### src/rtl/seg7_scan_ctrl.sv
// Time-multiplexed scan controller for an 8-digit common-anode seven-segment display.
// Frames are staged in a pending register and swapped in only at a frame boundary.
module seg7_scan_ctrl #(
  parameter int DIV       = 100000,
  parameter int BLANK_CYC = 16
) (
  input  logic        clk,
  input  logic        rst_n,
  input  logic        upd_valid,
  output logic        upd_ready,
  input  logic [31:0] upd_data,
  input  logic [3:0]  upd_count,
  input  logic [2:0]  upd_dot,
  input  logic        upd_dot_en,
  output logic [7:0]  an_n,
  output logic [6:0]  seg_n,
  output logic        dp_n,
  output logic [2:0]  digit_idx,
  output logic        frame_tick
);

  localparam int CW = $clog2(DIV);
  localparam logic [CW-1:0] CNT_LAST  = CW'(DIV - 1);
  localparam logic [CW-1:0] CNT_BLANK = CW'(BLANK_CYC);

  typedef enum logic {
    IDLE = 1'b0,
    SCAN = 1'b1
  } state_t;

  // Segment pattern {g,f,e,d,c,b,a}, active low.
  function automatic logic [6:0] hex_to_seg(input logic [3:0] v);
    logic [6:0] s;
    case (v)
      4'h0:    s = 7'b1000000;
      4'h1:    s = 7'b1111001;
      4'h2:    s = 7'b0100100;
      4'h3:    s = 7'b0110000;
      4'h4:    s = 7'b0011001;
      4'h5:    s = 7'b0010010;
      4'h6:    s = 7'b0000010;
      4'h7:    s = 7'b1111000;
      4'h8:    s = 7'b0000000;
      4'h9:    s = 7'b0010000;
      4'hA:    s = 7'b0001000;
      4'hB:    s = 7'b0000011;
      4'hC:    s = 7'b1000110;
      4'hD:    s = 7'b0100001;
      4'hE:    s = 7'b0000110;
      4'hF:    s = 7'b0001110;
      default: s = 7'b1111111;
    endcase
    return s;
  endfunction

  function automatic logic [3:0] clamp_count(input logic [3:0] c);
    logic [3:0] r;
    if (c > 4'd8) begin
      r = 4'd8;
    end else begin
      r = c;
    end
    return r;
  endfunction

  state_t         state_r, state_s;
  logic           pend_r, pend_s;
  logic [31:0]    pend_data_r;
  logic [3:0]     pend_count_r;
  logic [2:0]     pend_dot_r;
  logic           pend_dot_en_r;
  logic [31:0]    act_data_r, act_data_s;
  logic [3:0]     act_count_r, act_count_s;
  logic [2:0]     act_dot_r, act_dot_s;
  logic           act_dot_en_r, act_dot_en_s;
  logic [CW-1:0]  cnt_r, cnt_s;
  logic [2:0]     idx_r, idx_s;

  logic           accept_s;
  logic           boundary_s;
  logic           apply_s;
  logic           lit_s;
  logic [3:0]     nibble_s;
  logic [7:0]     an_s;
  logic [6:0]     seg_s;
  logic           dp_s;
  logic           tick_s;

  // Next-state: handshake, atomic apply at frame boundary, slot counters.
  always_comb begin
    accept_s     = upd_valid && upd_ready;
    boundary_s   = (state_r == SCAN) && (cnt_r == CNT_LAST) && (idx_r == 3'd7);
    apply_s      = pend_r && ((state_r == IDLE) || boundary_s);
    state_s      = state_r;
    cnt_s        = cnt_r;
    idx_s        = idx_r;
    act_data_s   = act_data_r;
    act_count_s  = act_count_r;
    act_dot_s    = act_dot_r;
    act_dot_en_s = act_dot_en_r;

    if (apply_s) begin
      act_data_s   = pend_data_r;
      act_count_s  = pend_count_r;
      act_dot_s    = pend_dot_r;
      act_dot_en_s = pend_dot_en_r;
      cnt_s        = '0;
      idx_s        = 3'd0;
      state_s      = (pend_count_r == 4'd0) ? IDLE : SCAN;
    end else if (state_r == SCAN) begin
      if (cnt_r == CNT_LAST) begin
        cnt_s = '0;
        idx_s = idx_r + 3'd1;
      end else begin
        cnt_s = cnt_r + CW'(1);
        idx_s = idx_r;
      end
    end else begin
      cnt_s = '0;
      idx_s = 3'd0;
    end

    // accept and apply are mutually exclusive: accept needs pend_r low, apply needs it high
    if (accept_s) begin
      pend_s = 1'b1;
    end else if (apply_s) begin
      pend_s = 1'b0;
    end else begin
      pend_s = pend_r;
    end
  end

  // Output decode from next-state values so the flopped outputs carry no extra lag.
  always_comb begin
    lit_s    = (state_s == SCAN) && (cnt_s >= CNT_BLANK) && ({1'b0, idx_s} < act_count_s);
    nibble_s = act_data_s[{idx_s, 2'b00} +: 4];
    if (state_s == SCAN) begin
      an_s   = lit_s ? ~(8'h01 << idx_s) : 8'hFF;
      seg_s  = hex_to_seg(nibble_s);
      dp_s   = !(lit_s && act_dot_en_s && (idx_s == act_dot_s));
      tick_s = (cnt_s == CNT_LAST) && (idx_s == 3'd7);
    end else begin
      an_s   = 8'hFF;
      seg_s  = 7'h7F;
      dp_s   = 1'b1;
      tick_s = 1'b0;
    end
  end

  // Control state, counters and active frame registers.
  always_ff @(posedge clk or negedge rst_n) begin
    if (!rst_n) begin
      state_r      <= IDLE;
      pend_r       <= 1'b0;
      cnt_r        <= '0;
      idx_r        <= 3'd0;
      act_data_r   <= 32'h0000_0000;
      act_count_r  <= 4'd0;
      act_dot_r    <= 3'd0;
      act_dot_en_r <= 1'b0;
    end else begin
      state_r      <= state_s;
      pend_r       <= pend_s;
      cnt_r        <= cnt_s;
      idx_r        <= idx_s;
      act_data_r   <= act_data_s;
      act_count_r  <= act_count_s;
      act_dot_r    <= act_dot_s;
      act_dot_en_r <= act_dot_en_s;
    end
  end

  // Pending frame capture on an accepted update.
  always_ff @(posedge clk or negedge rst_n) begin
    if (!rst_n) begin
      pend_data_r   <= 32'h0000_0000;
      pend_count_r  <= 4'd0;
      pend_dot_r    <= 3'd0;
      pend_dot_en_r <= 1'b0;
    end else if (accept_s) begin
      pend_data_r   <= upd_data;
      pend_count_r  <= clamp_count(upd_count);
      pend_dot_r    <= upd_dot;
      pend_dot_en_r <= upd_dot_en;
    end else begin
      pend_data_r   <= pend_data_r;
      pend_count_r  <= pend_count_r;
      pend_dot_r    <= pend_dot_r;
      pend_dot_en_r <= pend_dot_en_r;
    end
  end

  // Registered display and handshake outputs.
  always_ff @(posedge clk or negedge rst_n) begin
    if (!rst_n) begin
      an_n       <= 8'hFF;
      seg_n      <= 7'h7F;
      dp_n       <= 1'b1;
      digit_idx  <= 3'd0;
      frame_tick <= 1'b0;
      upd_ready  <= 1'b1;
    end else begin
      an_n       <= an_s;
      seg_n      <= seg_s;
      dp_n       <= dp_s;
      digit_idx  <= idx_s;
      frame_tick <= tick_s;
      upd_ready  <= !pend_s;
    end
  end

endmodule

### config.mk
export PLATFORM = asap7
export DESIGN_NAME = seg7_scan_ctrl
export DESIGN_NICKNAME = d
export VERILOG_FILES = /design/src/rtl/seg7_scan_ctrl.sv
export SDC_FILE = /design/constraint.sdc
export NUM_CORES = 1
export LEC_CHECK = 0
export BUFFER_PORTS_ARGS = -buffer_cell BUFx2_ASAP7_75t_R
export CAP_MARGIN = 20
export CORE_MARGIN = 0.5
export CORE_UTILIZATION = 25
export CORNER = BC
export DETAILED_ROUTE_END_ITERATION = 8
export PLACE_DENSITY = 0.43
export SLEW_MARGIN = 10
export SYNTH_ARGS = -nofsm -noshare
export SYNTH_HDL_FRONTEND = slang
export SYNTH_SLANG_ARGS = --single-unit
### constraint.sdc
# times in ps, capacitances in fF
create_clock -name clk -period 385 [get_ports clk]
set_input_delay 77 -clock clk [delete_from_list [all_inputs] [get_ports clk]]
set_output_delay 77 -clock clk [all_outputs]
set_load 2 [all_outputs]
Yosys cells after proc, flatten, opt, wreduce, memory -nomap -nowiden
Memories as Yosys holds them, arrays and structs flattened.
Index checks and enable logic that the tools add are counted.
Widths: inputs -> output; s select.

storage, ports and cells
  memory bits (read-only) = 112
  logic and storage cells = 65
  register bits = 120
  input port bits = 43
  memories kept = 1

memories
  name              depth  bits a word  read ports  clocked after Yosys merged registers in  write ports  line  text
  (name not given)  16     7            1           0                                        0            34    case (v)

cells by class
  bitwise gates (word level) = 2
  shift operators = 2
  magnitude comparators = 3
  $add $sub $neg = 2
  mux-type cells = 20
  reductions and logical operators = 13
  equal/unequal tests = 5

operators with widths
  cell                   count
  $mux 17                3
  $eq 17x17->1 const B   2
  $mux 32                1
  $shiftx 32x6->4        1
  $add 17x1->17 const B  1
  $ge 17x5->1 const B    1
  $mux 8                 2
  $mux 3                 4
  $logic_and 1x1->1      9
  $mux 4                 2
  $not 8->8              1
  $shl 1x3->8 const A    1
  $mux 1                 7
  $mux 7                 1
  $eq 3x3->1 const B     2
  $gt 4x4->1 const B     1
  $logic_not 4->1        1
  $lt 3x4->1             1
  $add 3x1->3 const B    1
  $eq 3x3->1             1
  $logic_not 1->1        2
  $logic_or 1x1->1       1
  $not 1->1              1

Longest topological paths before layout
Gate-level depths: netlist (run 1).

  depth in word-level cells = 13
  depth in mapped cells = 13
  depth with buffers taken out = 10

Least setup slack after synthesis (run 1)
No wires, ideal clock.

  path type = reg-to-reg
  from = register cnt_r[0]
  to = register seg_n[3]
  period minus slack after synthesis = 348.6 ps
  cell stages (with the launch flop) = 13
  data required time = 370.3 ps
  path buffers = 3
  slack = 36.4 ps
  setup time = 14.7 ps
  data arrival time = 333.9 ps
  cell sequence = DFFASRHQNx1 OR5x1 BUFx3 OR5x1 BUFx6f BUFx6f NOR2x2 OA21x2 NOR2x1 OR4x2 NAND2x2 AO221x1 OA31x2

between the ends
  longest elaborated chain between the ends = 9

RTL lines
  element                                   line     text
  start: declaration                        76       logic [CW-1:0] cnt_r, cnt_s;
  start signal: assignment                  164      cnt_r <= cnt_s;
  $eq 17x17->1 *                            92, 111
  $logic_and 1x1->1 (2 in a row)            92       boundary_s = (state_r == SCAN) && (cnt_r == CNT_LAST) && (idx_r == 3'd7);
  $logic_or 1x1->1                          93       apply_s = pend_r && ((state_r == IDLE) || boundary_s);
  $logic_and 1x1->1                         93
  $mux 32 / $mux 3 (equally long branches)  102      if (apply_s) begin
  $shiftx 32x6->4                           136      nibble_s = act_data_s[{idx_s, 2'b00} +: 4];
  $mem_v2 16x7                              -
  $mux 7 *                                  137      if (state_s == SCAN) begin
  via seg_s[3]                              85       logic [6:0] seg_s;
  end signal: assignment                    204      seg_n <= seg_s;
  end: declaration                          16       output logic [6:0] seg_n,

The timed path passes the listed nets; every way through them passes the cells marked *.
A chain may end at the register's enable or synchronous reset.

Worst setup path after layout (run 1)
  from = register cnt_r[2]
  to = register seg_n[2]

The elaborated chain is that of the path after synthesis.

==> impl_metrics.ini, run 1 <==
[cts]
cts_tree = built
postCtsHoldBufs = 0
cts.path.max_buffers = 2
htree_levels = 4
cts_buffers = 17
path_clk_slew_ps = 11
post-cts-setup-buffers = 0
clk_latency_ps = 63
clock-root-buffer = BUFx4
cts_resized = 0
clock_sinks = 120

[floorplan]
die_y_um = 19.7
die_w_um = 19.7
core_um2 = 347
rows = 69
initial_core_util_pct = 25.2
dieArea_um2 = 389
pin_count = 64

[logic_synthesis]
netlist.area_leader.share_pct = 51.9
synth_cell_types = 40
syn_area_per_cell_um2 = 0.158
ys_seq_area_share_pct = 51.9
yosysMostFrequentCell = DFFASRHQNx1
synth.area.top_cells = DFFASRHQNx1, NOR2x1, AO21x1, AND2x2, AOI22x1
yosysWarnings = 1
ys_top_cells_by_count = DFFASRHQNx1, INVx1, NOR2x1
synth_flop_cell = DFFASRHQNx1
async_reset_ff_share_pct = 100
yosysTopAreaCell = DFFASRHQNx1
ys_ff_latch = 120
syn_inst = 553
syn_area_um2 = 87.6

[route]
drc = 0
drtIter0Drc = 169
first_pass_iters = 3
wl_per_cell_um = 2.14
viasPerCell = 6.55
ant_nets = 0
wirelength_um = 1910
vias = 5865

[critical_path]
required_ps = 431
path_cells = OR5x1 -> OR5x1 -> BUFx6f -> OA31x2 -> NAND2x2 -> INVx1 -> BUFx3 -> AOI21x1 -> AO22x1 -> AND3x1 -> AO221x1
cp_slowest_stage_delay_ps = 48
start_kind = flop
cp-end-kind = flop
critPathMaxFanout = 20
cp_top_family = simple AND/OR/NAND/NOR gates
worst-setup-path-type = reg -> reg
crit_slowest_cell = DFFASRHQNx1
cp_num_buf_inv = 3
cp_data_arrival_time_ps = 406
path_common_cell = OR5x1

[run_status]
status = completed

[timing]
fin_crit_sh_pct = 93.6
worst_pin_slew_ps = 102
slew_headroom_pct = 68.1
rsz0062_at_grt = no
tns_ps = 0
period_minus_slack_ps = 360
finalSetupViolations = 0
report.final.slew_viol_count = 0
fmax_mhz = 2780
final_hold_viol_count = 0
fin_worst_skew_ps = 4.32
fin_ws_ps = 24.7

[final_layout]
antenna_cells = 0
syn_to_final_growth_pct = 21.2
drive_gt1_share_pct = 29.0
fin_nets = 788

[pwr]
pwr_density_cell_nw_per_um2 = 18500
vdd_drop_max_mv = 3.34
clockPowerShare_pct = 26.8
fin_total_pwr_mw = 1.97
netSwitchingPower_uw = 634
netSwitchingFraction_pct = 32.3
seqPwrFrac_pct = 40.7
p_leak_nw = 52.0
p_comb_share_pct = 32.4
intPower_mw = 1.33

[grt]
grt_overflow = 0
m3_usage_pct = 11.7
grt.total_usage_pct = 6.20
m2_usage_pct = 15.2
grt-busiest-layer = M2
first_global_vias = 5497
grt_max_degree = 63
use_m4_pct = 1.80
grt_pass1_wl_um = 2990

[place]
place_ws_ps = 30.2
place_congestion = 0.539
dp_hpwl_um = 1400
io_buffers = 63

[job]
drv_cap = 0

[worst_hold_path]
hold_class = in -> async
path summary, 6_finish.rpt:
check / startpoint / to / slack, ps / cells after the start
worst max-delay path: cnt_r[2] / seg_n[2] / 25 / 11
worst min-delay path: rst_n / pend_data_r[26] / 19 / 1
worst max register to register: cnt_r[2] / seg_n[2] / 25 / 11
worst min register to register: act_dot_en_r / act_dot_en_r / 38 / 1
max in group asynchronous: rst_n / cnt_r[9] / 261 / 3
min in group clk: upd_data[16] / pend_data_r[16] / 26 / 2
registers in the layout, summed over array words and instances (netlist names), 4 cells and up:
| signal | flops |
|---|---|
| an_n | 8 |
| pend_data_r | 32 |
| pend_count_r | 4 |
| act_count_r | 4 |
| seg_n | 7 |
| act_data_r | 32 |
| cnt_r | 17 |
worst register-to-register path, delay by kind of cell, from the launching register on:
kind | cells | stage delay (ps)
simple gates | 4 | 121
flops | 1 | 48
compound gates | 4 | 98
buf+inv | 3 | 77
cell type report:
cell class	instances	area [um^2]
Inverter	48	2.10
Clock buffer	20	3.95
Multi-Input combinational cell	353	37.2
Fill cell	1605	241
Tap cell	138	4.02
Clock inverter	12	1.09
Sequential cell	120	45.5
Tie cell	120	5.25
Timing Repair Buffer	85	7.12
kinds of logic (layout without fill, tap and decap cells):
kind of cell | Yosys count | in the layout | share of synthesized area, %
other | 1 | 120 | 0.0499
AOI/OAI and AO/OA | 145 | 145 | 19.5
and+or+nand+nor | 195 | 195 | 20.6
adders and majority gates | 2 | 2 | 0.300
buffers and inverters | 79 | 165 | 5.59
DFF | 120 | 120 | 51.9
xor gates and xnor gates | 11 | 11 | 2.01
routing by layer:
layer  share of wire (%)  routed length (um)  up-vias
M1                     -                   -     2178
M2                    43                 825     3377
M3                    48                 928      256
M4                   5.5                 105       54
M5                   2.9                  55        0
M6                     0                   0        0
M7                     0                   0        -
metrics by stage:
step	hold slack [ps]	instances	util [%]	cell area (um^2)
after floorplan	36.1	672	-	92.8
after global placement	38.2	863	29.1	101
after detailed placement	38.0	863	29.1	101
after CTS	23.7	895	30.5	106
after global routing	17.3	896	30.6	106
final	18.6	896	30.6	106
cells in the final DEF (no fill, tap or decap), types with 7 or more instances in the layout:
| master | instances |
|---|---|
| BUFx10 | 16 |
| TIEHIx1 | 120 |
| OAI21x1 | 11 |
| OA21x2 | 7 |
| AO21x1 | 46 |
| AND3x1 | 15 |
| INVx1 | 48 |
| AOI21x1 | 14 |
| BUFx3 | 16 |
| AOI22x1 | 20 |
| OR3x1 | 21 |
| BUFx2 | 62 |
| NAND2x1 | 22 |
| OR2x2 | 16 |
| AO22x1 | 14 |
| NOR2x1 | 47 |
| OA211x2 | 13 |
| AO221x1 | 7 |
| DFFASRHQNx1 | 120 |
| AND2x2 | 43 |
| XNOR2x2 | 7 |
power by group through the flow:
stage	logic, mW	registers [mW]	clock network (mW)
floorplan	0.541	0.794	0
global placement	0.632	0.814	0
detailed placement	0.636	0.814	0
CTS	0.638	0.806	0.536
global route	0.672	0.813	0.552
finish	0.638	0.801	0.527
(Power assumes the default switching activity.)
==> inputs of run 2 (changes only) <==
- ABC_AREA: default -> 1
==> impl_metrics.ini, run 2 <==
[run_status]
status = completed

[cts]
cts_resized = 0
clk_latency_ps = 66
postCtsHoldBufs = 0
cts_tree = built
clock-root-buffer = BUFx4
post-cts-setup-buffers = 0
path_clk_slew_ps = 11
clock_sinks = 120
cts.path.max_buffers = 2
htree_levels = 4
cts_buffers = 17

[worst_hold_path]
hold_class = in -> async

[job]
drv_cap = 0

[critical_path]
path_cells = NOR2x2 -> NAND3x2 -> NOR2x2 -> AOI21x1 -> INVx1 -> AOI21x1 -> AOI21x1 -> NAND2x1 -> NAND2x1 -> OAI21x1 -> NAND2x2 -> INVx2 -> NAND2x2 -> INVx1 -> AOI21x1 -> OAI21x1
regToRegSetupSlack_ps = 30
critPathMaxFanout = 8
cp_slowest_stage_delay_ps = 54
cp-end-kind = flop
cp_top_family = simple AND/OR/NAND/NOR gates
path_common_cell = AOI21x1
cp_num_buf_inv = 3
cp_data_arrival_time_ps = 401
r2r-end = seg_n[6]
crit_slowest_cell = DFFASRHQNx1
worst-setup-path-type = reg -> reg
worstReg2RegStart = cnt_r[0]
start_kind = flop
crit_cells = 16
required_ps = 430
rr_worst_depth = 16

[floorplan]
die_w_um = 20.9
die_y_um = 20.9
rows = 73
dieArea_um2 = 436
pin_count = 64
core_um2 = 391
initial_core_util_pct = 25.3

[grt]
grt_overflow = 0
grt.total_usage_pct = 6.05
grt_pass1_wl_um = 3220
first_global_vias = 5773
grt_max_degree = 53

[logic_synthesis]
synth_cell_types = 33
async_reset_ff_share_pct = 100
ys_seq_area_share_pct = 46.0
synth_simple_gate_area_share_pct = 26.8
synth_xor_area_share_pct = 0.973
synth_compound_area_share_pct = 17.8
synth_comb_area_leader = simple AND/OR/NAND/NOR gates
yosysMostFrequentCell = NAND2x1
syn_area_per_cell_um2 = 0.137
netlist.area_leader.share_pct = 46.0
synth_fa_ha_area_share_pct = 0
synth_flop_cell = DFFASRHQNx1
syn_inst = 723
synth.area.top_cells = DFFASRHQNx1, NAND2x1, OAI21x1, AO21x1, NOR2x1
yosysTopAreaCell = DFFASRHQNx1
yosysWarnings = 1
ys_ff_latch = 120
syn_area_um2 = 98.9
ys_top_cells_by_count = NAND2x1, DFFASRHQNx1, INVx1

[final_layout]
final_common_cell = NAND2x1
drive_gt1_share_pct = 17.9
layout_top_registers = act_data_r x32, pend_data_r x32, cnt_r x17
syn_to_final_growth_pct = 18.4
final_cells = 1068
nFillCells = 1925
final_cell_mix = NAND2x1, DFFASRHQNx1, TIEHIx1
fin_nets = 952
antenna_cells = 0

[place]
dp_hpwl_um = 1600
placed_cells = 1036
io_buffers = 63
place_congestion = 0.538

[route]
m2_length_um = 1010
drtIter0Drc = 112
vias = 6348
wl_m4_um = 83
first_pass_iters = 3
wl_per_cell_um = 1.94
m3WireLength_um = 938
wirelength_um = 2070
drc = 0
viasPerCell = 5.94
ant_nets = 0

[timing]
tns_ps = 0
final_hold_viol_count = 0
rsz0062_at_grt = no
fmax_mhz = 2820
slew_headroom_pct = 63.9
report.final.slew_viol_count = 0
fin_hold_ws_ps = 20.2
period_minus_slack_ps = 355
finalSetupViolations = 0
fin_crit_sh_pct = 92.3
fin_worst_skew_ps = 7.46
worst_pin_slew_ps = 116

[pwr]
pwr_density_cell_nw_per_um2 = 16300
vdd_drop_max_mv = 3.50
p_leak_nw = 57.9
run 2: where the power goes:
group | switching (mW) | internal, mW
Clock | 0.198 | 0.352
Sequential | 0.0779 | 0.635
Combinational | 0.387 | 0.252
run 2: worst max path at each step:
| stage | from | endpoint | slack [ps] |
|---|---|---|---|
| after floorplan | cnt_r[0] | seg_n[6] | 63 |
| after global placement | cnt_r[0] | seg_n[6] | 36 |
| after detailed placement | cnt_r[0] | seg_n[6] | 33 |
| after CTS | cnt_r[0] | seg_n[6] | 30 |
| after global routing | cnt_r[0] | seg_n[6] | 11 |
| final | cnt_r[0] | seg_n[6] | 30 |
run 2: routing by layer:
layer  global-route usage (%)  up-vias  share of wire (%)
M1                          -     2528                  -
M2                       15.7     3586                 49
M3                       10.7      189                 45
M4                       1.66       45                4.0
M5                       1.72        0                1.9
M6                          0        0                  0
M7                          0        -                  0
run 2: logic make-up (layout without fill, tap and decap cells):
group / count (synthesis) / in the layout
other: 1 / 120
buffers and inverters: 155 / 235
DFF: 120 / 120
and+or+nand+nor: 277 / 277
AOI/OAI and AO/OA: 164 / 164
xor gates and xnor gates: 6 / 6
run 2: through the flow:
stage / worst slack, ps / cell area (um^2) / power [mW] / utilization, %
after global placement: 36.2 / 112 / 1.37 / 28.6
after floorplan: 63.5 / 104 / 1.27 / -
after CTS: 29.8 / 117 / 1.92 / 30.0
final: 29.8 / 117 / 1.90 / 30.0
after global routing: 11.2 / 117 / 1.98 / 30.0
after detailed placement: 33.0 / 112 / 1.37 / 28.6
run 2: final cells by class:
| type | count | area, um^2 | area share, % |
|---|---|---|---|
| Sequential cell | 120 | 45.5 | 38.9 |
| Inverter | 126 | 5.67 | 4.84 |
| Clock inverter | 5 | 0.379 | 0.324 |
| Multi-Input combinational cell | 447 | 45.1 | 38.5 |
| Tie cell | 120 | 5.25 | 4.48 |
| Tap cell | 146 | 4.26 | 3.64 |
| Clock buffer | 27 | 4.88 | 4.17 |
| Timing Repair Buffer | 77 | 6.07 | 5.18 |
run 2: worst register-to-register path: cells and delay by family, from the launching register on:
family                 cells  stage delay [ps]
and+or+nand+nor            7              126
DFF                        1               54
AOI/OAI and AO/OA          6              119
buffers and inverters      3               42
==> inputs of run 3 (changes only) <==
- CELL_PAD_IN_SITES_DETAIL_PLACEMENT: default -> 1
- CELL_PAD_IN_SITES_GLOBAL_PLACEMENT: default -> 1
- PLACE_DENSITY: 0.43 -> 0.5
==> impl_metrics.ini, run 3 (synthesis gave the netlist of run 2 again) <==
[floorplan]
rows = 73
dieArea_um2 = 436
initial_core_util_pct = 25.3
die_w_um = 20.9
die_y_um = 20.9
pin_count = 64
core_um2 = 391

[grt]
grt_pass1_wl_um = 3420
grt_max_degree = 44
grt_overflow = 0
first_global_vias = 6239
grt.total_usage_pct = 6.45

[critical_path]
critPathMaxFanout = 34
cp_top_family = simple AND/OR/NAND/NOR gates
r2r-end = seg_n[6]
cp-endpoint = seg_n[6]
worstReg2RegStart = cnt_r[0]
rr_worst_depth = 17
cp_slowest_stage_delay_ps = 55
path_cells = NOR2x2 -> NAND3x2 -> NOR2x2 -> NAND3x1 -> AOI21x1 -> BUFx6f -> NAND2x1 -> NAND2x1 -> NAND2x1 -> NAND2x1 -> OAI21x1 -> NAND2x2 -> INVx2 -> NAND2x2 -> INVx1 -> AOI21x1 -> OAI21x1
cp_num_buf_inv = 3
path_common_cell = NAND2x1
crit_cells = 17
cp_data_arrival_time_ps = 400
crit_slowest_cell = DFFASRHQNx1
regToRegSetupSlack_ps = 31
crit_start = cnt_r[0]
start_kind = flop
cp-end-kind = flop
worst-setup-path-type = reg -> reg
required_ps = 431

[worst_hold_path]
hold_class = in -> reg

[cts]
postCtsHoldBufs = 0
path_clk_slew_ps = 12
clock-root-buffer = BUFx4
cts_tree = built
cts_buffers = 17
post-cts-setup-buffers = 0
cts_resized = 0
htree_levels = 4
clock_sinks = 120
cts.path.max_buffers = 2
clk_latency_ps = 63

[route]
first_pass_iters = 2
drtIter0Drc = 102
drc = 0
ant_nets = 0
wirelength_um = 2210
viasPerCell = 6.01
wl_per_cell_um = 2.06
vias = 6460

[pwr]
intPower_mw = 1.22
pwr_density_cell_nw_per_um2 = 16200
p_comb_share_pct = 33.8
netSwitchingFraction_pct = 35.9
clockPowerShare_pct = 28.6
p_leak_nw = 58.4
seqPwrFrac_pct = 37.6
netSwitchingPower_uw = 682
vdd_drop_max_mv = 3.60

[run_status]
status = completed

[timing]
fin_worst_skew_ps = 4.03
report.final.slew_viol_count = 0
finalSetupViolations = 0
tns_ps = 0
slew_headroom_pct = 45.1
fmax_mhz = 2830
period_minus_slack_ps = 354
fin_hold_ws_ps = 25.1
worst_pin_slew_ps = 176
rsz0062_at_grt = no
fin_crit_sh_pct = 91.9
final_hold_viol_count = 0

[final_layout]
drive_gt1_share_pct = 18.5
antenna_cells = 0
fin_util_pct = 30.1
final_cells = 1075
syn_to_final_growth_pct = 18.8
fin_nets = 959
final_cell_mix = NAND2x1, DFFASRHQNx1, TIEHIx1
final_common_cell = NAND2x1
layout_top_registers = act_data_r x32, pend_data_r x32, cnt_r x17

[place]
dp_hpwl_um = 1700
io_buffers = 63
place_congestion = 0.531
placed_cells = 1043

[job]
drv_cap = 0
-- run 3: layout make-up --
type	instances	area, um^2
sequential	120	45.5
tie	120	5.25
inverter	126	5.67
clock buffer	23	4.43
tap	146	4.26
multi-input combinational	447	45.1
fill	2218	273
timing repair buffer	84	6.56
clock inverter	9	0.744
-- run 3: worst min path at each step --
stage | from | slack [ps] | cells past startpoint | end
2_1_floorplan | act_count_r[1] | 36 | 1 | act_count_r[1]
3_3_place_gp | act_count_r[1] | 39 | 1 | act_count_r[1]
3_5_place_dp | act_count_r[1] | 39 | 1 | act_count_r[1]
4_1_cts | upd_data[20] | 21 | 2 | pend_data_r[20]
5_1_grt | upd_count[0] | 19 | 2 | pend_count_r[0]
6_report | upd_count[0] | 25 | 2 | pend_count_r[0]
-- run 3: power by group through the flow --
stage | clock network, mW | registers, mW | logic, mW
floorplan | 0 | 0.715 | 0.551
global placement | 0 | 0.726 | 0.648
detailed placement | 0 | 0.726 | 0.650
CTS | 0.555 | 0.717 | 0.652
global route | 0.571 | 0.725 | 0.683
finish | 0.543 | 0.715 | 0.643
-- run 3: per-layer routing --
| metal | part of all wire [%] | wire [um] | vias up | track usage [%] |
|---|---|---|---|---|
| M4 | 3.5 | 78 | 42 | 1.71 |
| M7 | 0 | 0 | - | 0 |
| M6 | 0 | 0 | 0 | 0 |
| M5 | 1.8 | 39 | 0 | 1.71 |
| M3 | 47 | 1030 | 162 | 12.1 |
| M1 | - | - | 2542 | - |
| M2 | 48 | 1070 | 3714 | 16.1 |
-- run 3: through the flow --
stage               worst slack, ps  instance area [um^2]  total power, mW
finish                         31.4                   117             1.90
global route                   14.7                   117             1.98
CTS                            33.0                   117             1.92
detailed placement             38.4                   112             1.38
global placement               37.7                   112             1.37
floorplan                      63.5                   104             1.27
-- run 3: worst reg2reg max path, stage delays in order, from the launching register on --
cell and delay, ps:
DFFASRHQNx1 55, NOR2x2 19, NAND3x2 23, NOR2x2 24, NAND3x1 19, AOI21x1 16, BUFx6f 25, NAND2x1 33
NAND2x1 12, NAND2x1 11, NAND2x1 9, OAI21x1 14, NAND2x2 16, INVx2 19, NAND2x2 11, INVx1 13
AOI21x1 11, OAI21x1 7
